--- src/rtl/spi_pkg.sv ---
// Shared SPI constants: default frame shape, FSM state encoding and the
// mode-bit layout that the master-side register block uses as well.
package spi_pkg;

    localparam int         DATA_WIDTH_DEF = 8;
    localparam logic [7:0] IDLE_WORD_DEF  = 8'hFF;

    localparam int MODE_CPHA_BIT = 0;
    localparam int MODE_CPOL_BIT = 1;

    typedef enum logic {
        ST_IDLE   = 1'b0,
        ST_ACTIVE = 1'b1
    } spi_state_e;

endpackage

--- src/rtl/spi_sync_edge.sv ---
// Multi-flop synchronizer for one asynchronous input, with rise/fall detect
// taken against a one-cycle-delayed copy of the synchronized level.
module spi_sync_edge #(
    parameter int   STAGES    = 2,
    parameter logic RESET_VAL = 1'b0
) (
    input  logic clk_i,
    input  logic rst_i,
    input  logic din_i,
    output logic level_o,
    output logic rise_o,
    output logic fall_o
);

    logic [STAGES-1:0] sync_q;
    logic              prev_q;

    always_ff @(posedge clk_i) begin
        if (rst_i) begin
            sync_q <= {STAGES{RESET_VAL}};
            prev_q <= RESET_VAL;
        end else begin
            sync_q <= {sync_q[STAGES-2:0], din_i};
            prev_q <= sync_q[STAGES-1];
        end
    end

    assign level_o = sync_q[STAGES-1];
    assign rise_o  = sync_q[STAGES-1] & ~prev_q;
    assign fall_o  = ~sync_q[STAGES-1] & prev_q;

endmodule

--- src/rtl/spi_slave.sv ---
// SPI slave endpoint: oversampled SCK/MOSI/SlaveSelect_n, all four modes,
// MSB first, one-word transmit holding register and received-word strobe.
//
//   state     | meaning
//   ST_IDLE   | deselected, MISO tristated, waiting for SlaveSelect_n fall
//   ST_ACTIVE | selected, shifting words until SlaveSelect_n rises
module spi_slave
    import spi_pkg::*;
#(
    parameter int                    DATA_WIDTH  = DATA_WIDTH_DEF,
    parameter logic [DATA_WIDTH-1:0] IDLE_WORD   = DATA_WIDTH'(IDLE_WORD_DEF),
    parameter int                    SYNC_STAGES = 2
) (
    input  logic                  Clk,
    input  logic                  Rst,
    input  logic                  CPol,
    input  logic                  CPha,
    input  logic [DATA_WIDTH-1:0] TxData,
    input  logic                  TxWr,
    output logic                  TxReady,
    output logic [DATA_WIDTH-1:0] RxData,
    output logic                  RxValid,
    output logic                  TxUnderrun,
    output logic                  Abort,
    output logic                  Busy,
    input  logic                  SCK,
    input  logic                  MOSI,
    input  logic                  SlaveSelect_n,
    output logic                  MISO,
    output logic                  MisoOe
);

    localparam int SYNC_N = (SYNC_STAGES < 2) ? 2 : SYNC_STAGES;
    localparam int CW     = $clog2(DATA_WIDTH + 1);

    logic sck_lvl_unused, sck_rise, sck_fall;
    logic mosi_lvl, mosi_rise_unused, mosi_fall_unused;
    logic ss_lvl_unused, ss_rise, ss_fall;

    spi_sync_edge #(.STAGES(SYNC_N), .RESET_VAL(1'b0)) u_sync_sck (
        .clk_i(Clk), .rst_i(Rst), .din_i(SCK),
        .level_o(sck_lvl_unused), .rise_o(sck_rise), .fall_o(sck_fall)
    );

    spi_sync_edge #(.STAGES(SYNC_N), .RESET_VAL(1'b0)) u_sync_mosi (
        .clk_i(Clk), .rst_i(Rst), .din_i(MOSI),
        .level_o(mosi_lvl), .rise_o(mosi_rise_unused), .fall_o(mosi_fall_unused)
    );

    spi_sync_edge #(.STAGES(SYNC_N), .RESET_VAL(1'b1)) u_sync_ss (
        .clk_i(Clk), .rst_i(Rst), .din_i(SlaveSelect_n),
        .level_o(ss_lvl_unused), .rise_o(ss_rise), .fall_o(ss_fall)
    );

    spi_state_e            state_q;
    logic [1:0]            mode_q;
    logic [DATA_WIDTH-1:0] tx_sr_q, rx_sr_q, hold_q, rx_data_q;
    logic [CW-1:0]         bit_cnt_q;
    logic                  hold_full_q, skip_shift_q, word_done_q;
    logic                  rx_valid_q, underrun_q, abort_q, busy_q, miso_oe_q;

    logic                  lead_edge_d, trail_edge_d;
    logic [DATA_WIDTH-1:0] tx_load_d;

    assign lead_edge_d  = mode_q[MODE_CPOL_BIT] ? sck_fall : sck_rise;
    assign trail_edge_d = mode_q[MODE_CPOL_BIT] ? sck_rise : sck_fall;
    assign tx_load_d    = hold_full_q ? hold_q : IDLE_WORD;

    always_ff @(posedge Clk) begin
        if (Rst) begin
            state_q      <= ST_IDLE;
            mode_q       <= 2'b00;
            tx_sr_q      <= '0;
            rx_sr_q      <= '0;
            hold_q       <= '0;
            rx_data_q    <= '0;
            bit_cnt_q    <= '0;
            hold_full_q  <= 1'b0;
            skip_shift_q <= 1'b0;
            word_done_q  <= 1'b0;
            rx_valid_q   <= 1'b0;
            underrun_q   <= 1'b0;
            abort_q      <= 1'b0;
            busy_q       <= 1'b0;
            miso_oe_q    <= 1'b0;
        end else begin
            rx_valid_q <= 1'b0;
            underrun_q <= 1'b0;
            abort_q    <= 1'b0;
            // A write in a load cycle stays pending; the load itself uses the old content.
            if (TxWr) begin
                hold_q      <= TxData;
                hold_full_q <= 1'b1;
            end
            case (state_q)
                ST_IDLE: begin
                    busy_q    <= 1'b0;
                    miso_oe_q <= 1'b0;
                    if (ss_fall) begin
                        mode_q[MODE_CPOL_BIT] <= CPol;
                        mode_q[MODE_CPHA_BIT] <= CPha;
                        tx_sr_q      <= tx_load_d;
                        underrun_q   <= ~hold_full_q;
                        hold_full_q  <= TxWr;
                        skip_shift_q <= CPha;
                        bit_cnt_q    <= '0;
                        word_done_q  <= 1'b0;
                        busy_q       <= 1'b1;
                        miso_oe_q    <= 1'b1;
                        state_q      <= ST_ACTIVE;
                    end
                end
                ST_ACTIVE: begin
                    if (word_done_q) begin
                        rx_data_q    <= rx_sr_q;
                        rx_valid_q   <= 1'b1;
                        bit_cnt_q    <= '0;
                        word_done_q  <= 1'b0;
                        tx_sr_q      <= tx_load_d;
                        underrun_q   <= ~hold_full_q;
                        hold_full_q  <= TxWr;
                        // Reload stands in for the next tx shift edge in both phases.
                        skip_shift_q <= 1'b1;
                    end else if ((lead_edge_d && !mode_q[MODE_CPHA_BIT]) ||
                                 (trail_edge_d && mode_q[MODE_CPHA_BIT])) begin
                        rx_sr_q   <= {rx_sr_q[DATA_WIDTH-2:0], mosi_lvl};
                        bit_cnt_q <= bit_cnt_q + CW'(1);
                        if (bit_cnt_q == CW'(DATA_WIDTH - 1)) begin
                            word_done_q <= 1'b1;
                        end
                    end else if ((trail_edge_d && !mode_q[MODE_CPHA_BIT]) ||
                                 (lead_edge_d && mode_q[MODE_CPHA_BIT])) begin
                        if (skip_shift_q) begin
                            skip_shift_q <= 1'b0;
                        end else begin
                            tx_sr_q <= {tx_sr_q[DATA_WIDTH-2:0], 1'b0};
                        end
                    end
                    if (ss_rise) begin
                        busy_q    <= 1'b0;
                        miso_oe_q <= 1'b0;
                        state_q   <= ST_IDLE;
                        if ((bit_cnt_q != '0) && !word_done_q) begin
                            abort_q <= 1'b1;
                        end
                    end
                end
                default: state_q <= ST_IDLE;
            endcase
        end
    end

    assign TxReady    = ~hold_full_q;
    assign RxData     = rx_data_q;
    assign RxValid    = rx_valid_q;
    assign TxUnderrun = underrun_q;
    assign Abort      = abort_q;
    assign Busy       = busy_q;
    assign MISO       = tx_sr_q[DATA_WIDTH-1];
    assign MisoOe     = miso_oe_q;

endmodule

--- config.mk ---
export PLATFORM = ihp-sg13g2
export DESIGN_NAME = spi_slave
export DESIGN_NICKNAME = d
export VERILOG_FILES = /design/src/rtl/spi_pkg.sv /design/src/rtl/spi_sync_edge.sv /design/src/rtl/spi_slave.sv
export SDC_FILE = /design/constraint.sdc
export NUM_CORES = 1
export LEC_CHECK = 0
export ABC_CLOCK_PERIOD_IN_PS = 1140
export BUFFER_PORTS_ARGS = -buffer_cell sg13g2_buf_2
export CAP_MARGIN = 25
export CORE_ASPECT_RATIO = 0.5
export CORE_UTILIZATION = 52
export DETAILED_ROUTE_END_ITERATION = 12
export HOLD_SLACK_MARGIN = 0.1
export PLACE_DENSITY = 0.8
export SYNTH_ARGS = -nofsm -noshare
export SYNTH_HDL_FRONTEND = slang
export SYNTH_SLANG_ARGS = --single-unit
--- constraint.sdc ---
create_clock -name Clk -period 1.14 [get_ports Clk]
set_clock_uncertainty 0.15 [all_clocks]
set_input_delay 0.114 -clock Clk [delete_from_list [all_inputs] [get_ports Clk]]
set_output_delay 0.114 -clock Clk [all_outputs]
set_load 0.05 [all_outputs]
==> run summary, run 1 <==
The flow ran to the end, but the final reports show violations. The final reports fail on setup timing. The initial antenna violation count is 0. Summing all placed instances gives a cell area of approximately 0.0056 mm2. The total instance count after detailed placement came out at approximately 380. Setup repair after global routing could not meet its margin everywhere. The final count of hold timing violations came out at 0. The slowest cell on the critical path is mux2_2. After layout, the minimum clock period comes to ~1.2 ns. After detailed routing, the average wire length per cell comes to around 22 um. Cells with a size suffix above 1 make up roughly 15% of the layout. The count of final max-slew check failures is 0.

The critical path in this run is classified as register to register. Port buffering added 30 buffers. For this block, the routed nets add up to about 9.3 mm of wire. The iteration count of the initial detailed-routing pass came out at 4. The internal portion of the total power is 3.09 mW. The y dimension of the die came out at 103 um.

Dividing total power by cell area gives a power density of between 500 and 600 mW/mm2. Clock latency on the worst-skew pair, taken at its later pin, is 0.23 ns. In this run the remaining antenna-violating nets after routing total 0. Across all setup checks in the final design, the least slack found is -0.0717 ns. The class of the most critical hold timing path is primary input to register.

The proportion of synthesized chip area in sequential cells came out at between 50% and 60%. The total congestion overflow after global routing came out at 0. The power spent charging and discharging nets is about 0.58 mW. The critical path startpoint category is a register. The net total in the final layout came out at roughly 440. The tree is rooted in a buf_4. For this design the top-level I/O count stands at 31. Timing would allow up to about 0.83 GHz.

The relative contribution of the clock network to total power is approximately a fifth. The maximum fanout along the worst path is 5. The well-tap cell count is 0. The number of cell rows came out at 17.

The mean post-synth cell area is between 15 and 20 um2. The die is roughly 170 um wide. In this design, the largest share of critical-path delay is due to multiplexers. Data arrives at the worst endpoint at 1.19 ns.

Once the floorplan was initialized, standard cells occupied between 50% and 60% of the core. The largest net degree at the start of global routing came out at 9. The reported max-cap violation count is 0. The number of global-route vias before repair is approximately 2,400. After routing, the total negative slack on setup checks comes to -0.861 ns. The share of total power in sequential cells is 71.4%.

In this run, the number of DRC markers left after iteration 0 of detailed routing was between 150 and 200. The distinct cell type count of the synthesized netlist came out at 30. The H-tree generated during clock tree synthesis spans 3 levels. The total buffers and inverters traversed by the critical path came out at 0. The worst supply voltage drop on vdd is 6.29 mV. The flop and latch count out of synthesis came out at 54. In the synthesized netlist the dominant register cell turns out to be dfrbpq_1. For this run, the total global-route usage over all layers was measured as just under 8%. STA puts the critical path data required time at between 1 and 1.5 ns. The max-fanout violation count came out at 0. The critical path capture point type is a register. The HPWL reported at the end of detailed placement came out at 6.34 mm.

The total non-filler cell area in the finished layout came out at roughly 0.0064 mm2. The share of the clock period used by the worst path after layout is 106%. Setup violations remaining at the end of the flow were counted as 22. Walking the worst path, the cells encountered are xor2_1 > mux2_2 > nor3_2 > mux2_1. The total number of clock tree sinks came out at 54. The post-detailed-route DRC marker count came out at 0. The area of the die is ~0.018 mm2. Clock-pin slew was measured on the worst setup and hold paths at 0.05 ns.

The antenna diode instance count came out at 0. The number of cells produced by synthesis came out at about 280. The via total after detailed routing is roughly 2,400. The final cell utilization of the core came out at 72.5%. The weighted congestion reported at the end of routability-driven placement came out at 0.471.

The filler-free cell count of the finished design came out at ~430. The count of yosys warnings during synthesis came out at 1. The total CTS buffers is 9. The leakage power figure came out at 196 nW. In the layout the commonest cells are tiehi, dfrbpq_1, nand2_1, buf_2, buf_1. The maximum clock insertion buffer count came out at 2.

The delay contributed by the slowest stage of the critical path is 0.25 ns. The relative slew slack came out at approximately 90%. The combinational cell fraction of total power is about 8%. After floorplanning, the core was sized to cover between 0.008 and 0.009 mm2. The area growth from synthesis to layout is 30.5%. In this run the cell area of the synthesized design comes to roughly 0.0049 mm2. The global-route wire length before repair came out at between 15 and 20 mm.

The fraction of power spent switching nets came out at between 10% and 20%. The most common cell after layout, fill and taps aside is tiehi. Hold is met by 0.0895 ns.

The worst-margin pin slew came out at approximately 0.18 ns. TritonCTS built the clock tree. Using the TritonRoute via totals, the vias-per-cell ratio works out to around 5.5.
state kept, by name, indices dropped and copies added (netlist names):
register and cells:
Abort 1, MisoOe 1, RxData 8, RxValid 1, TxUnderrun 1, bit_cnt_q 4
hold_full_q 1, hold_q 8, mode_q 2, rx_sr_q 8, skip_shift_q 1, state_q 1
tx_sr_q 8, u_sync_mosi.sync_q 2, u_sync_sck.prev_q 1, u_sync_sck.sync_q 2, u_sync_ss.prev_q 1, u_sync_ss.sync_q 2
word_done_q 1
layer usage:
| layer | GRT usage, % | routed length [um] | part of all wire [%] |
|---|---|---|---|
| Metal2 | 21.3 | 5000 | 54 |
| Metal3 | 10.5 | 3620 | 39 |
| Metal4 | 0.281 | 661 | 7.1 |
| Metal5 | 0 | 19 | 0.20 |
worst register-to-register path, stage by stage (launching register included):
cell      delay [ns]
dfrbpq_2        0.20
xor2_1          0.18
mux2_2          0.25
nor3_2          0.13
mux2_1          0.18
cells by family (layout without fill, tap and decap cells):
kind of cell,after synthesis,in the layout,synth area share (%)
AOI/OAI and AO/OA,37,37,7.38
xor gates and xnor gates,1,1,0.298
buffers and inverters,26,124,5.03
DFF,54,54,54.3
muxes,18,18,6.78
other,1,54,0.149
and+or+nand+nor,139,139,26.0
power by group through the flow:
stage          combinational [mW]  sequential, mW  clock (mW)
2_1_floorplan               0.160            2.65           0
3_3_place_gp                0.218            2.65           0
4_1_cts                     0.285            2.62       0.779
3_5_place_dp                0.226            2.66           0
5_1_grt                     0.325            2.62       0.870
6_report                    0.296            2.62       0.755
per-stage QoR:
step	total power, mW	worst slack, ns
2_1_floorplan	2.81	-0.00358
3_3_place_gp	2.87	-0.0333
3_5_place_dp	2.88	-0.0836
4_1_cts	3.68	-0.0804
5_1_grt	3.81	-0.143
6_report	3.67	-0.0717
Yosys cell counts, drive strengths merged (3+ instances only):
| cell | instances | area (um2) |
|---|---|---|
| o21ai | 5 | 45.4 |
| nand2b | 20 | 181 |
| nor2b | 24 | 218 |
| a21oi | 29 | 274 |
| mux2 | 18 | 330 |
| nand3 | 18 | 163 |
| nor3 | 3 | 27.2 |
| nand3b | 10 | 127 |
| dfrbpq | 54 | 2650 |
| inv | 8 | 43.5 |
| nor2 | 3 | 21.8 |
| buf | 18 | 201 |
| nand4 | 8 | 87.1 |
| nand2 | 41 | 301 |
worst paths after layout:
check | from | to | slack [ns] | cells after the start
min reg2reg | hold_full_q$_SDFF_PP0_ | TxUnderrun$_SDFF_PP0_ | 0.12 | 1
max reg2reg | mode_q[0]$_SDFFE_PP0P_ | bit_cnt_q[3]$_SDFFE_PP0P_ | -0.07 | 4
min | TxWr | hold_q[0]$_SDFFE_PP0P_ | 0.09 | 4
max | mode_q[0]$_SDFFE_PP0P_ | bit_cnt_q[3]$_SDFFE_PP0P_ | -0.07 | 4
cell type report:
class	instances	area, um2
fill	377	2410
clock buffer	14	167
timing repair buffer	100	1100
sequential	54	2650
multi-input combinational	195	1990
clock inverter	2	10.9
inverter	8	43.5
tie	54	392
repair_timing:
| item | 4_1_cts | 5_1_grt |
|---|---|---|
| pin swaps | 10 | 7 |
| setup buffers | 7 | 1 |
| setup endpoints to repair | 21 | 26 |
| endpoints found under the hold margin | 20 | 0 |
| hold buffers | 28 | 0 |
| resized for setup | 6 | 5 |
Power figures use the tool's default switching activity.
==> inputs of run 2 (changes only) <==
--- a/config.mk
+++ b/config.mk
@@ -12,7 +12,7 @@
 export CORE_UTILIZATION = 52
 export DETAILED_ROUTE_END_ITERATION = 12
 export HOLD_SLACK_MARGIN = 0.1
-export PLACE_DENSITY = 0.8
+export PLACE_DENSITY = 0.84
 export SYNTH_ARGS = -nofsm -noshare
 export SYNTH_HDL_FRONTEND = slang
 export SYNTH_SLANG_ARGS = --single-unit
==> run 2 against run 1 <==
The run still ends with setup timing unresolved; setup slack got worse by 0.095 ns; maximum frequency decreased by 7.3%; global-route usage increased by 0.17 points; sequential share of layout area is 0.44 points higher; clock power up 3.8%; cell count fell by 0.47%; non-clock buffer count is 2 lower; combinational power about the same; total power grew 0.83%.
==> run summary, run 2 (same netlist as run 1, synthesis figures left out) <==
The run finished, with violations left. The checks that failed: setup timing. During tapcell insertion the tool placed 0 well taps. The signal on the critical path passes through xor2_1 > buf_1 > mux2_2 > nor3_2 > mux2_1. The average detailed-routed wire length per instance came out at between 20 and 25 um.

The net total in the final layout came out at around 440. The x dimension of the die came out at between 150 and 200 um. The clock transition at the register clock pins on the worst setup and hold paths after CTS came out at 0.06 ns.

The startpoint of the lowest-slack hold path is u_sync_mosi.sync_q[0]$_SDFF_PP0_. The slowest stage of the critical path belongs to the cell dfrbpq_2. In the finished design, the share of the clock period the worst path needs comes to 115%. The fmax is between 0.7 and 0.8 GHz. The maximum fanout along the worst path came out at 6. The total track usage came out at ~8%. The clock tree synthesis step divided the H-tree into 3 levels.

For the worst-skew pair, the clock arrives at the later sink with an insertion delay of 0.25 ns. The worst setup path is launched from a register. The worst setup path is of the register to register kind. In this run, CTS created clock tree buffers numbering 9.

The Metal3 wire length came out at roughly 4 mm. The per-cell via count in the routed design is between 5 and 6. The worst-margin pin slew is 0.209 ns. The first global-routing pass estimated about 16 mm of wire. The min-delay analysis places its worst path in the category register to register. The total congestion overflow after global routing is 0. The repair_antennas step left the layout with diodes totalling 0. The worst supply voltage drop on vdd is 7.53 mV. In this design, the stage delay of the slowest critical-path cell is ~0.21 ns. The maximum clock insertion buffer count is 2. The max-fanout violation count came out at 0. For the worst setup path, the data arrival time is approximately 1.3 ns.

The core box area is roughly 0.0088 mm2. The initial core utilization is between 50 and 60%. The number of primary I/O pins is 31.

Setup repair after global routing could not meet its margin everywhere. The clock net in this run drives a total of 54 sinks. The reported max-cap violation count came out at 0. The most common cell after layout, fill and taps aside is tiehi.

The largest net degree at the start of global routing is 9. The final critical delay including setup and external delays is 1.31 ns. The via total after detailed routing is roughly 2,400. The synthesis-to-finish area growth is 29.3%. The final cell utilization of the core came out at a little under three quarters. Data on the critical path is required at its endpoint by about 1.1 ns. After floorplanning, the core was divided into 17 placement rows. For this block, the routed nets add up to 9.86 mm of wire.

The leakage power figure is 198 nW. In this run the power density over the cells is about 590 mW/mm2. The tree is rooted in a buf_4. At the end of routability-driven placement, the weighted congestion stood at approximately 0.47.

In this run the tightest slew margin relative to its limit is 91.7%. The total negative setup slack came out at -2.52 ns. The reg-to-reg critical path startpoint is mode_q[0]$_SDFFE_PP0P_. In the routed design, unresolved DRC markers number 0. The number of nets still failing antenna checks after routing came out at 0. The area of the die came out at roughly 0.018 mm2. The number of DRC markers after the initial detailed-route iteration is 219. The sum of internal, switching and leakage power came out at about 3.7 mW.

In the detailed route, the total length drawn on Metal4 is around 500 um. Across all setup checks in the final design, the least slack found is -0.166 ns. Before CTS, the worst setup slack after placement is -0.112 ns. The HPWL reported at the end of detailed placement is 6.50 mm. The count of buffers inserted at the top-level ports is 30.

The count of final max-slew check failures came out at 0. The worst hold slack came out at roughly 0.11 ns. The ratio of cells with drive above 1 in the final layout is approximately 16%.

The initial antenna violation count is 0. The timing startpoint of the critical path is mode_q[0]$_SDFFE_PP0P_. The number of global-route vias before repair came to roughly 2,400. TritonCTS built the clock tree. The y dimension of the die is 103 um. The wire length on Metal2 came out at roughly 5.4 mm.

The count of endpoints failing setup in the final report is 22. The total of fill cells in the finished design came out at approximately 370. In the layout the commonest cells are tiehi, dfrbpq_1, buf_2, nand2_1, buf_1. The critical path capture point type is a register. The final count of hold timing violations was 0. The pre-antenna-repair detailed-routing pass consisted of 4 iterations.
[run 2: changes by cell type in the layout (fill, tap and decap cells not counted), sizes merged]
| cell | delta |
|---|---|
| dlygate4sd3 | -2 |
[run 2: worst paths after layout]
path	cells after the start	endpoint	slack, ns
worst max-delay path	5	bit_cnt_q[3]$_SDFFE_PP0P_	-0.17
worst min-delay path	1	u_sync_mosi.sync_q[1]$_SDFF_PP0_	0.11
worst max register to register	5	bit_cnt_q[3]$_SDFFE_PP0P_	-0.17
worst min register to register	1	u_sync_mosi.sync_q[1]$_SDFF_PP0_	0.11
[run 2: area by class of cell]
class,count,area [um2],share of cell area (%)
Multi-Input combinational cell,195,1980,31.4
Tie cell,54,392,6.23
Sequential cell,54,2650,42.2
Clock inverter,2,10.9,0.173
Inverter,8,43.5,0.692
Clock buffer,14,167,2.65
Timing Repair Buffer,98,1050,16.7
[run 2: stage by stage]
| stage | cells | area [um2] |
|---|---|---|
| floorplan | 329 | 5260 |
| global placement | 376 | 5630 |
| detailed placement | 376 | 5630 |
| CTS | 419 | 6240 |
| global route | 425 | 6290 |
| finish | 425 | 6290 |
[run 2: per-layer routing]
metal / part of all wire (%) / GRT usage [%] / vias up
Metal4: 5.0 / 0.153 / 0
Metal5: 0 / 0 / -
Metal1: - / - / 1216
Metal3: 40 / 11.3 / 97
Metal2: 55 / 21.2 / 1132
[run 2: power by group]
part           internal, mW  switching (mW)  total, mW
clock network         0.346           0.438      0.784
logic                 0.147           0.150      0.298
registers              2.60          0.0217       2.62
[run 2: what timing repair did]
item	in CTS	in global routing
endpoints found under the setup margin	21	23
pin swaps	4	7
hold buffers	24	0
gates resized for setup	4	3
endpoints found under the hold margin	22	0
setup buffers	3	6
[run 2: worst max-delay path, delay by kind of cell (launching register included)]
kind,cells,cell delay [ns]
and+or+nand+nor,1,0.13
muxes,2,0.40
buffers and inverters,1,0.11
xor gates and xnor gates,1,0.17
DFF,1,0.21
==> inputs of run 3 (changes only) <==
--- a/config.mk
+++ b/config.mk
@@ -11,8 +11,8 @@
 export CORE_ASPECT_RATIO = 0.5
 export CORE_UTILIZATION = 52
 export DETAILED_ROUTE_END_ITERATION = 12
-export HOLD_SLACK_MARGIN = 0.1
-export PLACE_DENSITY = 0.84
+export HOLD_SLACK_MARGIN = 0.02
+export PLACE_DENSITY = 0.85
 export SYNTH_ARGS = -nofsm -noshare
 export SYNTH_HDL_FRONTEND = slang
 export SYNTH_SLANG_ARGS = --single-unit
==> run 3 against run 2 <==
The flow still finishes with violations (setup timing); highest routed layer unchanged; worst hold slack got worse by 0.057 ns; non-clock buffer count decreased by 7; sequential share of layout area increased by 0.30 points; final area decreased by 0.84%; total power decreased by 1.1%; combinational power decreased by 5%; largest power group unchanged; critical path depth decreased by 1; count of clock-buffer cells in the layout unchanged; maximum frequency increased by 5.3%; register-to-register slack improved by 0.07 ns; clock power decreased by 3.2%.
==> run summary, run 3 (same netlist as run 1, synthesis figures left out) <==
The antenna diode instance count is 0. The net total in the final layout is ~430. The library cell used most frequently in the layout, excluding fill and tap cells, is tiehi. The H-tree was split into 3 levels. The power spent charging and discharging nets is between 0.5 and 0.6 mW. The leakage power figure is 203 nW. The first global-routing pass estimated between 15 and 20 mm of wire. The worst hold slack is about 0.058 ns. Summing internal, switching and leakage power gives 3.66 mW. The worst setup path is launched from a register. The initial core utilization is between 50% and 60%. CTS placed an instance of buf_4 at the clock tree root.

The post-detailed-route DRC marker count came out at 0. The count of final max-slew check failures is 0. The total congestion overflow after global routing is 0. The initial antenna violation count was 0.

The clock transition at the register clock pins on the worst setup and hold paths after CTS is ~0.05 ns. The x dimension of the die came out at 172 um. The area of the die is approximately 0.018 mm2. The die is 103 um tall. The checks that failed: setup timing. The max-fanout violation count came out at 0. After floorplanning, the core was sized to cover around 0.0088 mm2. The reg-to-reg setup timing slack is -0.10 ns. The largest net degree at the start of global routing is 9.

The worst supply voltage drop on vdd came out at 5.68 mV. The fmax came out at about 0.81 GHz. The number of primary I/O pins came out at 31. The combinational cell fraction of total power is 7.7%. During placement, the flow inserted port buffers numbering 30. The slack of the critical path is -0.101 ns.

The final count of hold timing violations is 0. At the worst endpoint, the required time is 1.11 ns. The well-tap cell count is 0. The endpoint identified for the worst register-to-register timing path is bit_cnt_q[3]$_SDFFE_PP0P_. Power spread over the standard cell area amounts to ~600 mW/mm2. In this run the critical register-to-register path is launched from mode_q[0]$_SDFFE_PP0P_. The relative contribution of the clock network to total power is 20.7%. The final critical delay including setup and external delays is 1.24 ns. The synthesis-to-finish area growth is 28.2%.

The maximum clock insertion buffer count is 2. In this design, the largest share of critical-path delay is due to multiplexers. The total number of clock tree sinks came out at 54. The cell depth of the worst hold path came out at 4. The slowest stage of the critical path belongs to the cell mux2_2. The later-pin clock latency in the skew report is 0.24 ns. The total CTS buffers came out at 9. The wire length after detailed routing came out at 9.16 mm.

The via total after detailed routing is around 2,300. The cell-internal power is ~3.1 mW. After floorplanning, the core was divided into 17 placement rows. The count of endpoints failing setup in the final report is 22. TritonCTS built the clock tree. The delay contributed by the slowest stage of the critical path is roughly 0.26 ns. The total track usage is approximately 7.6%. The HPWL reported at the end of detailed placement came out at approximately 6.4 mm. Routability-driven placement finished with a final weighted congestion of 0.466. The flow ran to the end, but the final reports show violations.

The iteration count of the initial detailed-routing pass is 4. The path class of the tightest hold or removal check is primary input to register. The average detailed-routed wire length per instance is 21.9 um. Together, buffers and inverters on the worst path number 0.

The maximum fanout along the worst path is 5. At the pin with the least slew margin, the transition time is about 0.20 ns. Across the run, the number of max-cap violations was 0. Setup repair after global routing could not meet its margin everywhere. The terminating pin of the worst hold path is skip_shift_q$_SDFFE_PP0P_.

STA classifies the critical path endpoint as a register. The worst setup path category is register to register. The critical path goes through xor2_1 > mux2_2 > nor3_2 > mux2_1. Of the available clock period, the critical path in the final layout requires 109%. In the layout the commonest cells are tiehi, dfrbpq_1, nand2_1, buf_2, buf_1. The fraction of power spent switching nets is between 10% and 20%.

The relative slew slack came out at between 90% and 100%. The number of nets still failing antenna checks after routing is 0. Before CTS, the worst setup slack after placement is -0.0691 ns. The number of global-route vias before repair is about 2,400. The worst path arrival time came out at approximately 1.2 ns. The per-cell via count in the routed design is ~5.5. The worst register-to-register path has a depth of 4. Per report_power, the sequential group accounts for between 70 and 80% of the total. The post-route netlist has about 16% of its cells at a drive strength greater than 1.

The worst hold path begins at Rst. For this block, the initial DRC count from the detailed router was 152. The critical path starts at mode_q[0]$_SDFFE_PP0P_.
## run 3: cell types whose count changed in the layout (fill, tap and decap cells not counted)
cell / previous run / this run
dlygate4sd3_1: 24 / 18
buf_2: 44 / 39
buf_4: 10 / 14
buf_1: 32 / 30
buf_8: 2 / 4
dfrbpq_1: 50 / 52
dfrbpq_2: 4 / 2
nand2_1: 40 / 39
nand2_2: 1 / 2
## run 3: area by class of cell
type	instances	area (um2)
inverter	8	43.5
clock inverter	2	10.9
sequential	54	2650
timing repair buffer	91	996
fill	363	2520
clock buffer	14	167
multi-input combinational	195	1980
tie	54	392
## run 3: layer usage
| layer | up-vias | wire, um | global-route usage (%) |
|---|---|---|---|
| Metal1 | 1205 | - | - |
| Metal2 | 1023 | 5170 | 20.6 |
| Metal3 | 76 | 3620 | 10.6 |
| Metal4 | 0 | 373 | 0.102 |
| Metal5 | - | 0 | 0 |
## run 3: worst reg2reg max path, stage by stage (launching register included)
cell	delay [ns]
dfrbpq_1	0.20
xor2_1	0.21
mux2_2	0.26
nor3_2	0.12
mux2_1	0.19
## run 3: worst max path at each step
| stage | endpoint | cells past startpoint |
|---|---|---|
| after floorplan | bit_cnt_q[3]$_SDFFE_PP0P_ | 4 |
| after global placement | bit_cnt_q[3]$_SDFFE_PP0P_ | 4 |
| after detailed placement | bit_cnt_q[3]$_SDFFE_PP0P_ | 4 |
| after CTS | bit_cnt_q[3]$_SDFFE_PP0P_ | 4 |
| after global routing | tx_sr_q[7]$_SDFFE_PP0P_ | 5 |
| final | bit_cnt_q[3]$_SDFFE_PP0P_ | 4 |
## run 3: stage by stage
step,utilization [%],instances,area (um2),setup TNS [ns]
floorplan,-,329,5260,-0.00358
global placement,64.6,376,5660,-0.0699
detailed placement,64.6,376,5660,-0.406
CTS,70.6,413,6180,-0.888
global route,71.2,418,6240,-2.54
finish,71.2,418,6240,-1.27
## run 3: power groups by stage
stage                     Sequential (mW)  Combinational [mW]  Clock, mW
after floorplan                      2.65               0.160          0
after global placement               2.65               0.215          0
after detailed placement             2.66               0.224          0
after CTS                            2.62               0.265      0.775
after global routing                 2.62               0.308      0.855
final                                2.62               0.282      0.759
## run 3: timing repair
action,4_1_cts,5_1_grt
hold buffers,18,0
pin swaps,5,4
hold endpoints to repair,15,0
gates resized for setup,3,7
setup buffers,3,5
setup endpoints to repair,20,29
